**src/rtl/errm_pkg.sv**
```systemverilog
// Shared state encoding and default widths for the error-metric accumulator.
package errm_pkg;

  localparam int unsigned W_DEF     = 16;
  localparam int unsigned CNT_W_DEF = 32;
  localparam int unsigned FRAC_DEF  = 16;
  localparam int unsigned ACC_W_DEF = 48;

  typedef enum logic [1:0] {
    S_IDLE,
    S_RUN,
    S_DIV,
    S_DONE
  } state_t;

endpackage

```
**src/rtl/seq_divider.sv**
```systemverilog
// Restoring divider: one quotient bit per cycle, N cycles from start to done.
module seq_divider #(
  parameter int unsigned N = 32,
  parameter int unsigned D = 16
) (
  input  logic         clk,
  input  logic         i_abort,
  input  logic         i_start,
  input  logic [N-1:0] i_dividend,
  input  logic [D-1:0] i_divisor,
  output logic         o_done,
  output logic [N-1:0] o_quotient
);

  localparam int unsigned CW = $clog2(N + 1);

  logic [N-1:0]  r_quo;
  logic [D-1:0]  r_rem;
  logic [D-1:0]  r_div;
  logic [CW-1:0] r_cnt;
  logic          r_busy;
  logic          r_done;

  logic [D:0]    w_shift;
  logic          w_ge;
  logic [D-1:0]  w_sub;
  logic [D-1:0]  w_rem_nx;

  // Remainder stays below the divisor, so the D-bit wrapped difference is exact
  // whenever the trial subtraction succeeds.
  assign w_shift  = {r_rem, r_quo[N-1]};
  assign w_ge     = (w_shift >= {1'b0, r_div});
  assign w_sub    = w_shift[D-1:0] - r_div;
  assign w_rem_nx = w_ge ? w_sub : w_shift[D-1:0];

  always_ff @(posedge clk) begin
    if (i_abort) begin
      r_quo  <= '0;
      r_rem  <= '0;
      r_div  <= '0;
      r_cnt  <= '0;
      r_busy <= 1'b0;
      r_done <= 1'b0;
    end else begin
      r_done <= 1'b0;
      if (i_start) begin
        r_quo  <= i_dividend;
        r_rem  <= '0;
        r_div  <= i_divisor;
        r_cnt  <= '0;
        r_busy <= 1'b1;
      end else if (r_busy) begin
        r_quo <= {r_quo[N-2:0], w_ge};
        r_rem <= w_rem_nx;
        r_cnt <= r_cnt + CW'(1);
        if (r_cnt == CW'(N - 1)) begin
          r_busy <= 1'b0;
          r_done <= 1'b1;
        end
      end
    end
  end

  assign o_done     = r_done;
  assign o_quotient = r_quo;

endmodule

```
**src/rtl/err_metric_acc.sv**
```systemverilog
// Streaming accumulator of ER/MED/MRED/max-error raw terms for approximate
// multiplier characterisation; host divides by the sample count.
module err_metric_acc
  import errm_pkg::*;
#(
  parameter int unsigned W     = W_DEF,
  parameter int unsigned CNT_W = CNT_W_DEF,
  parameter int unsigned FRAC  = FRAC_DEF,
  parameter int unsigned ACC_W = ACC_W_DEF
) (
  input  logic             clk,
  input  logic             rst,
  input  logic             start,
  input  logic [CNT_W-1:0] sample_count,
  input  logic             in_valid,
  output logic             in_ready,
  input  logic [W-1:0]     exact,
  input  logic [W-1:0]     apprx,
  output logic             busy,
  output logic             done,
  output logic [CNT_W-1:0] samples_seen,
  output logic [CNT_W-1:0] err_count,
  output logic [ACC_W:0]   sum_ed,
  output logic [ACC_W-1:0] sum_ed_abs,
  output logic [W-1:0]     max_ed,
  output logic [ACC_W-1:0] sum_re,
  output logic             sat
);

  state_t           r_state;
  logic [CNT_W-1:0] r_count;
  logic [CNT_W-1:0] r_samples;
  logic [CNT_W-1:0] r_err_count;
  logic [ACC_W:0]   r_sum_ed;
  logic [ACC_W-1:0] r_sum_ed_abs;
  logic [W-1:0]     r_max_ed;
  logic [ACC_W-1:0] r_sum_re;
  logic             r_sat;
  logic             r_done;

  logic             w_accept;
  logic             w_err;
  logic [W:0]       w_ed;
  logic [W-1:0]     w_abs;
  logic             w_need_div;
  logic             w_last;
  logic             w_div_done;
  logic [W+FRAC-1:0] w_quo;

  logic [ACC_W+1:0] w_sum_ed_x;
  logic             w_ovf_ed;
  logic [ACC_W:0]   w_sum_ed_nx;
  logic [ACC_W:0]   w_abs_x;
  logic [ACC_W-1:0] w_sum_abs_nx;
  logic [ACC_W:0]   w_re_x;
  logic [ACC_W-1:0] w_sum_re_nx;

  assign w_accept   = in_valid && (r_state == S_RUN);
  assign w_err      = (exact != apprx);
  assign w_ed       = {1'b0, exact} - {1'b0, apprx};
  assign w_abs      = (exact >= apprx) ? (exact - apprx) : (apprx - exact);
  assign w_need_div = w_accept && w_err && (exact != '0);
  assign w_last     = ((r_samples + CNT_W'(1)) == r_count);

  // Widen by one bit and detect overflow from the top two bits for signed clamping.
  assign w_sum_ed_x  = {r_sum_ed[ACC_W], r_sum_ed} + {{(ACC_W+1-W){w_ed[W]}}, w_ed};
  assign w_ovf_ed    = (w_sum_ed_x[ACC_W+1] != w_sum_ed_x[ACC_W]);
  assign w_sum_ed_nx = !w_ovf_ed ? w_sum_ed_x[ACC_W:0] :
                       w_sum_ed_x[ACC_W+1] ? {1'b1, {ACC_W{1'b0}}} : {1'b0, {ACC_W{1'b1}}};

  assign w_abs_x      = {1'b0, r_sum_ed_abs} + {{(ACC_W+1-W){1'b0}}, w_abs};
  assign w_sum_abs_nx = w_abs_x[ACC_W] ? '1 : w_abs_x[ACC_W-1:0];

  assign w_re_x      = {1'b0, r_sum_re} + {{(ACC_W+1-W-FRAC){1'b0}}, w_quo};
  assign w_sum_re_nx = w_re_x[ACC_W] ? '1 : w_re_x[ACC_W-1:0];

  seq_divider #(
    .N(W + FRAC),
    .D(W)
  ) u_div (
    .clk        (clk),
    .i_abort    (rst),
    .i_start    (w_need_div),
    .i_dividend ({w_abs, {FRAC{1'b0}}}),
    .i_divisor  (exact),
    .o_done     (w_div_done),
    .o_quotient (w_quo)
  );

  always_ff @(posedge clk) begin
    if (rst) begin
      r_state      <= S_IDLE;
      r_count      <= '0;
      r_samples    <= '0;
      r_err_count  <= '0;
      r_sum_ed     <= '0;
      r_sum_ed_abs <= '0;
      r_max_ed     <= '0;
      r_sum_re     <= '0;
      r_sat        <= 1'b0;
      r_done       <= 1'b0;
    end else begin
      r_done <= 1'b0;
      case (r_state)
        S_IDLE, S_DONE: begin
          if (start) begin
            r_count      <= sample_count;
            r_samples    <= '0;
            r_err_count  <= '0;
            r_sum_ed     <= '0;
            r_sum_ed_abs <= '0;
            r_max_ed     <= '0;
            r_sum_re     <= '0;
            r_sat        <= 1'b0;
            if (sample_count == '0) begin
              r_state <= S_DONE;
              r_done  <= 1'b1;
            end else begin
              r_state <= S_RUN;
            end
          end
        end
        S_RUN: begin
          if (w_accept) begin
            r_samples    <= r_samples + CNT_W'(1);
            r_err_count  <= r_err_count + CNT_W'(w_err);
            r_sum_ed     <= w_sum_ed_nx;
            r_sum_ed_abs <= w_sum_abs_nx;
            r_sat        <= r_sat | w_ovf_ed | w_abs_x[ACC_W];
            if (w_abs > r_max_ed) r_max_ed <= w_abs;
            if (w_need_div) begin
              r_state <= S_DIV;
            end else if (w_last) begin
              r_state <= S_DONE;
              r_done  <= 1'b1;
            end
          end
        end
        S_DIV: begin
          if (w_div_done) begin
            r_sum_re <= w_sum_re_nx;
            r_sat    <= r_sat | w_re_x[ACC_W];
            if (r_samples == r_count) begin
              r_state <= S_DONE;
              r_done  <= 1'b1;
            end else begin
              r_state <= S_RUN;
            end
          end
        end
        default: r_state <= S_IDLE;
      endcase
    end
  end

  assign in_ready     = (r_state == S_RUN);
  assign busy         = (r_state == S_RUN) || (r_state == S_DIV);
  assign done         = r_done;
  assign samples_seen = r_samples;
  assign err_count    = r_err_count;
  assign sum_ed       = r_sum_ed;
  assign sum_ed_abs   = r_sum_ed_abs;
  assign max_ed       = r_max_ed;
  assign sum_re       = r_sum_re;
  assign sat          = r_sat;

endmodule

```
**config.mk**
```make
export PLATFORM = ihp-sg13g2
export DESIGN_NAME = err_metric_acc
export DESIGN_NICKNAME = d
export VERILOG_FILES = /design/src/rtl/errm_pkg.sv /design/src/rtl/seq_divider.sv /design/src/rtl/err_metric_acc.sv
export SDC_FILE = /design/constraint.sdc
export NUM_CORES = 1
export LEC_CHECK = 0
export BUFFER_PORTS_ARGS = -buffer_cell sg13g2_buf_2
export CORE_ASPECT_RATIO = 1.5
export CORE_MARGIN = 22
export CORE_UTILIZATION = 45
export CTS_CLUSTER_SIZE = 6
export DETAILED_ROUTE_END_ITERATION = 10
export SYNTH_ARGS = -nofsm -noshare
export SYNTH_HDL_FRONTEND = slang
export SYNTH_SLANG_ARGS = --single-unit
```
**constraint.sdc**
```tcl
create_clock -name clk -period 4.4 [get_ports clk]
set_clock_uncertainty 0.05 [all_clocks]
set_input_delay 0.44 -clock clk [delete_from_list [all_inputs] [get_ports clk]]
set_output_delay 0.44 -clock clk [all_outputs]
set_load 0.005 [all_outputs]
```
==> flow_metrics.tcl, run 1 <==
set metrics [dict create \
    dp_cells 4325 \
    final_antenna_net_count 0 \
    fmax_mhz 237 \
    crit_type "input pin to register" \
    cts_post_setup_buffers_inserted 0 \
    netlist_instances 3934 \
    fin_cells 4391 \
    mostFrequentLayoutCells "nor2_1 (388), a21oi_1 (383), nand2_1 (377), o21ai_1 (355)" \
    grt_max_degree 9 \
    ys_warn_count 1 \
    hold_violations 0 \
    die_h_um 454 \
    ctsHoldBuffers 0 \
    grtUsageTotal 0.116 \
    clk_pin_slew_worst_paths_ns 0.02 \
    synth_cell_type_count 44 \
    layout_commonest_cell "nor2_1" \
    wl_metal2_um 66900 \
    clkPwrFrac 0.340 \
    root_buffer "buf_16" \
    cts_tree "built" \
    tns_ns 0 \
    core.rowCount 108 \
    drc 0 \
    crit_path_max_fanout 8 \
    num_vias 28372 \
    vdd.ir_drop.worst_mv 18.4 \
    cts_resized 0 \
    whs_endpoint "u_div.o_done" \
    crit_start "exact[0]" \
    antenna_found_initial 0 \
    dp_hpwl_um 107000 \
    arrival_ns 4.33 \
    reg2reg_depth 20 \
    tightestPinTransition_ns 0.656 \
    rsz0062_at_grt "false" \
    reg2reg_slack_ns 0.82 \
    first_pass_iters 5 \
    gr-total-overflow 0 \
    wl_metal3_um 56500 \
    wl_metal4_um 8870 \
    hold_class "register to register" \
    nNetsFinal 4460 \
    drt_iter0_markers 1973 \
    clkSinkCount 333 \
    h-tree-depth 3 \
    die_x_um 318 \
    swShare 0.250 \
    area_growth_pct 10.5 \
    pwr-share-comb 0.197 \
    portBuffers 296 \
    maxCapViolCount 0 \
    place_congestion 0.559 \
    rr_endpoint "sum_ed[18]" \
    core_area_um2 111000 \
    wl_per_cell_um 30.1 \
    setup_viol 0 \
    n_fill_cell 6809 \
    antenna_cells 0 \
    holdPathStages 1 \
    seqPwrFrac 0.463 \
    cts-buffers-inserted 65 \
    outcome "complete, no violations" \
    ys_seq_area_frac 0.323 \
    syn_area_per_cell_um2 12.8 \
    grt_pass1_wl_um 195000 \
    synth_flop_cell "dfrbpq_1" \
    cp-start-kind "input pin" \
    insertion_delay_ns 0.31 \
    p_int_mw 7.11 \
    worst_setup_path_end_kind "register" \
    ios 297 \
    cts_buffer_depth 3 \
    worstPathRequired_ns 4.51 \
    drv_fanout 0 \
    via_per_inst 6.46 \
    period_share 0.959 \
    ff_latch_area_um2 16300 \
    hp-start "u_div.r_cnt[5]" \
    grt_pass1_vias 26235 \
    dieArea_um2 144000 \
    r2r-start "sum_ed[0]" \
    wl_um 132000 \
    p_leak_nw 3700 \
    multi_input_area_um2 28300 \
    finalCoreUtilization 0.501 \
    initial_utilization 0.453 \
    relSlewSlack 0.738 \
    min_period_ns 4.22 \
    ys_ff_latch 333 \
    slew_violations 0 \
    netlist_area_um2 50500 \
    p_per_area_nw_per_um2 170 \
    p_switching_mw 2.37 \
    tap_cells 0 \
    drive_above_1_share 0.0947 \
]
==> flip-flops by register name, indices dropped and copies added (netlist names) <==
name	count
u_div.o_quotient	32
done	1
u_div.r_busy	1
sum_ed	49
sum_re	48
r_count	32
sum_ed_abs	48
u_div.r_cnt	6
samples_seen	32
sat	1
u_div.r_div	16
u_div.o_done	1
max_ed	16
u_div.r_rem	16
r_state	2
err_count	32
==> how the worst max path moves through the flow <==
stage / endpoint / slack, ns
floorplan: sum_ed_abs[38] / 0.99
global placement: sum_ed[31] / 0.07
detailed placement: sum_ed[18] / 0.02
CTS: sum_ed[18] / 0.37
global route: sum_ed[18] / 0.02
finish: sum_ed[18] / 0.18
==> cell type report <==
type	count	share of cell area
flip-flops and latches	333	0.292
inverters	144	0.0141
multi-input cells	2905	0.507
repair buffers	610	0.0900
tie cells	333	0.0433
clock buffers	66	0.0532
==> cells by family (layout without fill, tap and decap cells) <==
family,count (synthesis),count (layout),share of synthesized area
xor gates and xnor gates,214,214,0.0615
buffers and inverters,695,820,0.117
DFF,333,333,0.323
muxes,26,26,0.0101
and+or+nand+nor,1701,1701,0.299
other,1,333,0.000144
AOI/OAI and AO/OA,964,964,0.190
==> stage by stage <==
stage	power (mW)	setup slack (ns)	area, um2	hold WS (ns)
after CTS	9.48	0.371	55800	0.192
after global routing	9.84	0.0198	55800	0.198
after detailed placement	6.26	0.0226	52900	0.231
final	9.48	0.181	55800	0.241
after floorplan	5.82	0.990	52900	0.212
after global placement	6.25	0.0653	52900	0.232
==> cells in the mapped netlist (all sizes together) (2+ instances only) <==
master  instances  area share
or3            26      0.0066
a221oi         80       0.023
a21o           67       0.017
mux4            2      0.0015
mux2           24      0.0086
nor2b          94       0.017
inv           144       0.016
xnor2         132       0.038
nand2         379       0.055
xor2           82       0.024
or2            48      0.0087
a21oi         394       0.072
nand3b         32      0.0080
nor3          147       0.027
nand3         125       0.022
and4           29      0.0083
buf           550        0.10
a22oi          68       0.015
dfrbpq        333        0.32
nand4          78       0.017
and3           39      0.0098
or4            21      0.0060
and2          108       0.019
nor2          391       0.056
o21ai         355       0.064
nor4           87       0.020
nand2b         97       0.018
==> metal layers <==
layer	global-route usage	share of wire	vias to the layer above
Metal5	0	0.00033	-
Metal4	0.00640	0.067	8
Metal2	0.296	0.51	13036
Metal3	0.174	0.43	1153
Metal1	-	-	14175
==> power groups by stage <==
stage / combinational [mW] / sequential, mW / clock [mW]
after floorplan: 1.49 / 4.34 / 0
after global placement: 1.83 / 4.42 / 0
after detailed placement: 1.84 / 4.42 / 0
after CTS: 1.85 / 4.39 / 3.24
after global routing: 2.07 / 4.40 / 3.37
final: 1.87 / 4.39 / 3.22
==> critical path, cell delays in order <==
cell and delay [ns]:
buf_2 0.10, buf_1 0.13, nor2b_1 0.28, a21oi_2 0.19, a221oi_1 0.30, or2_1 0.18
xnor2_1 0.18, xnor2_1 0.19, or4_1 0.30, nand4_1 0.07, buf_1 0.13, a221oi_1 0.12
or4_1 0.26, a22oi_1 0.21, buf_1 0.19, nand2_1 0.12, nor3_1 0.16, nand3_1 0.38
buf_1 0.17, nand2_1 0.06, a221oi_1 0.05, nor3_1 0.12
Note: power is estimated with default switching activity, not from simulation.
==> inputs of run 2 (changes only) <==
SYNTH_HIERARCHICAL = 1   (was not set)
==> run 2 against run 1 <==
  * Critical path depth down 3
  * Routed wire length up 2.2%
  * Worst hold slack better by 0.013 ns
  * Final cell count down 0.48%
  * Power down 2.9%
  * First-iteration DRC count up 21%
  * Final area about the same
  * Die area down 1.3%
  * Maximum frequency up 4.2%
==> flow_metrics.tcl, run 2 <==
set metrics [dict create \
    outcome "complete, no violations" \
    pre_cts_ws_ns 0.117 \
    drive_above_1_share 0.0897 \
    num_vias 28685 \
    area_growth_pct 12.1 \
    grt_pass1_vias 25977 \
    fmax_mhz 247 \
    core_area_um2 110000 \
    ys_warn_count 4 \
    whs_endpoint "u_div/r_cnt[5]" \
    ios 297 \
    place_congestion 0.556 \
    largest_reg_flops 49 \
    initial_utilization 0.454 \
    drv_fanout 0 \
    first_pass_iters 6 \
    synth_top_cells_by_count "buf_1 (423), a21oi_1 (396), nand2_1 (387), o21ai_1 (340), nor2_1 (336)" \
    ff_latch_area_um2 16300 \
    portBuffers 296 \
    wl_um 135000 \
    synth_top_cell_area_share 0.328 \
    maxCapViolCount 0 \
    hp-start "u_div/r_cnt[5]" \
    nNetsFinal 4439 \
    via_per_inst 6.56 \
    arrival_ns 4.16 \
    period_share 0.920 \
    tns_ns 0 \
    syn_area_per_cell_um2 12.8 \
    rr_endpoint "sum_re[22]" \
    core.rowCount 107 \
    grt_max_degree 9 \
    clkSinkCount 333 \
    antenna_cells 0 \
    layout_setup_ws_ns 0.352 \
    netlist_area_um2 49800 \
    root_buffer "buf_16" \
    p_leak_nw 3560 \
    netlist_instances 3881 \
    cts_resized 0 \
    final_antenna_net_count 0 \
    fin_cells 4370 \
    die_h_um 451 \
    layout_commonest_cell "a21oi_1" \
    synth.top_cells.by_area "dfrbpq_1 (33%), a21oi_1 (7.2%), o21ai_1 (6.2%)" \
    hold_class "register to register" \
    cts_buffer_depth 3 \
    die_x_um 316 \
    reg2reg_depth 16 \
    drt_iter0_markers 2387 \
    grtUsageTotal 0.121 \
    holdPathStages 2 \
    vdd.ir_drop.worst_mv 4.82 \
    h-tree-depth 3 \
    worstPathRequired_ns 4.51 \
    cts_tree "built" \
    n_fill_cell 6778 \
    insertion_delay_ns 0.30 \
    synth_flop_cell "dfrbpq_1" \
    grt_pass1_wl_um 197000 \
    ys_ff_latch 333 \
    dieArea_um2 142000 \
    dp_cells 4304 \
    antenna_found_initial 0 \
    gr-total-overflow 0 \
    wl_per_cell_um 30.9 \
    ctsHoldBuffers 0 \
    yosysMostFrequentCell "buf_1" \
    synth_cell_type_count 43 \
    hold_violations 0 \
    tap_cells 0 \
    crit_type "input pin to register" \
    rsz0062_at_grt "false" \
    ys_seq_area_frac 0.328 \
    tightestPinTransition_ns 0.638 \
    cts-buffers-inserted 65 \
    dp_hpwl_um 111000 \
    postPlaceCellArea_um2 52800 \
    setup_viol 0 \
    stdcell_area_um2 55800 \
    multi_input_area_um2 28200 \
    slew_violations 0 \
    worst_setup_path_end_kind "register" \
    drc 0 \
    mostFrequentLayoutCells "a21oi_1 (396), nand2_1 (387), o21ai_1 (340), nor2_1 (336)" \
    cts_post_setup_buffers_inserted 0 \
    min_period_ns 4.05 \
    p_total_mw 9.21 \
    p_per_area_nw_per_um2 165 \
    relSlewSlack 0.745 \
    synth_top_cell_by_area "dfrbpq_1" \
    reg2reg_slack_ns 0.82 \
    cp-start-kind "input pin" \
    clk_pin_slew_worst_paths_ns 0.02 \
    crit_path_max_fanout 8 \
    r2r-start "u_div/o_quotient[0]" \
]
[run 2: changes by cell type after synthesis, moves of 15 or more]
cell,before,now
nor4_1,81,65
buf_8,29,12
mux2_1,24,47
a22oi_1,68,93
buf_4,61,20
o21ai_1,355,340
and2_1,108,83
or2_1,47,28
xor2_1,82,67
nor2b_1,89,74
nor2_1,388,336
nand3_1,125,153
inv_1,143,171
buf_1,398,423
[run 2: cells by family (layout without fill, tap and decap cells)]
kind of cell / count (synthesis) / count (layout) / share of synthesized area
other: 3 / 349 / 0.000437
AOI/OAI and AO/OA: 986 / 986 / 0.198
and+or+nand+nor: 1615 / 1615 / 0.289
muxes: 50 / 50 / 0.0194
buffers and inverters: 688 / 831 / 0.105
DFF: 333 / 333 / 0.328
xor gates and xnor gates: 206 / 206 / 0.0601
[run 2: area by class of cell]
class                           count  share of cell area
Multi-Input combinational cell   2857               0.505
Clock buffer                       66              0.0533
Sequential cell                   333               0.292
Timing Repair Buffer              594              0.0870
Inverter                          171              0.0167
Tie cell                          349              0.0454
[run 2: where the power goes]
part | internal (mW) | switching (mW) | total [mW]
Combinational | 0.586 | 1.05 | 1.63
Sequential | 4.25 | 0.104 | 4.36
Clock | 2.16 | 1.06 | 3.22
[run 2: routing by layer]
layer / up-vias / global-route usage / wire length, um
Metal5: - / 0 / 125
Metal4: 17 / 0.00722 / 10800
Metal3: 1373 / 0.169 / 53700
Metal2: 13129 / 0.323 / 70500
Metal1: 14166 / - / -
[run 2: how the worst max path moves through the flow]
stage	from	end	slack (ns)	depth (start not counted)
floorplan	apprx[3]	sum_ed_abs[14]	0.85	24
global placement	exact[5]	sum_ed_abs[29]	0.19	19
detailed placement	exact[5]	sum_ed_abs[29]	0.12	19
CTS	exact[5]	sum_ed_abs[29]	0.47	19
global route	exact[4]	sum_ed_abs[29]	0.07	19
finish	exact[4]	sum_ed_abs[15]	0.35	19
[run 2: worst max-delay path: stages]
cell	delay [ns]
buf_2	0.10
xnor2_1	0.28
nand4_1	0.23
nor4_2	0.27
or4_1	0.17
a22oi_1	0.16
o21ai_1	0.23
mux2_1	0.22
nor3_1	0.28
a21oi_1	0.14
a221oi_1	0.24
a221oi_1	0.13
a221oi_1	0.28
buf_1	0.23
nand4_1	0.18
buf_1	0.20
nand2_1	0.19
nor2_1	0.07
a221oi_1	0.12
[run 2: per-stage QoR]
stage,hold WS [ns],utilization
after CTS,0.208,0.509
final,0.254,0.509
after floorplan,0.224,-
after detailed placement,0.246,0.482
after global routing,0.201,0.509
after global placement,0.236,0.482
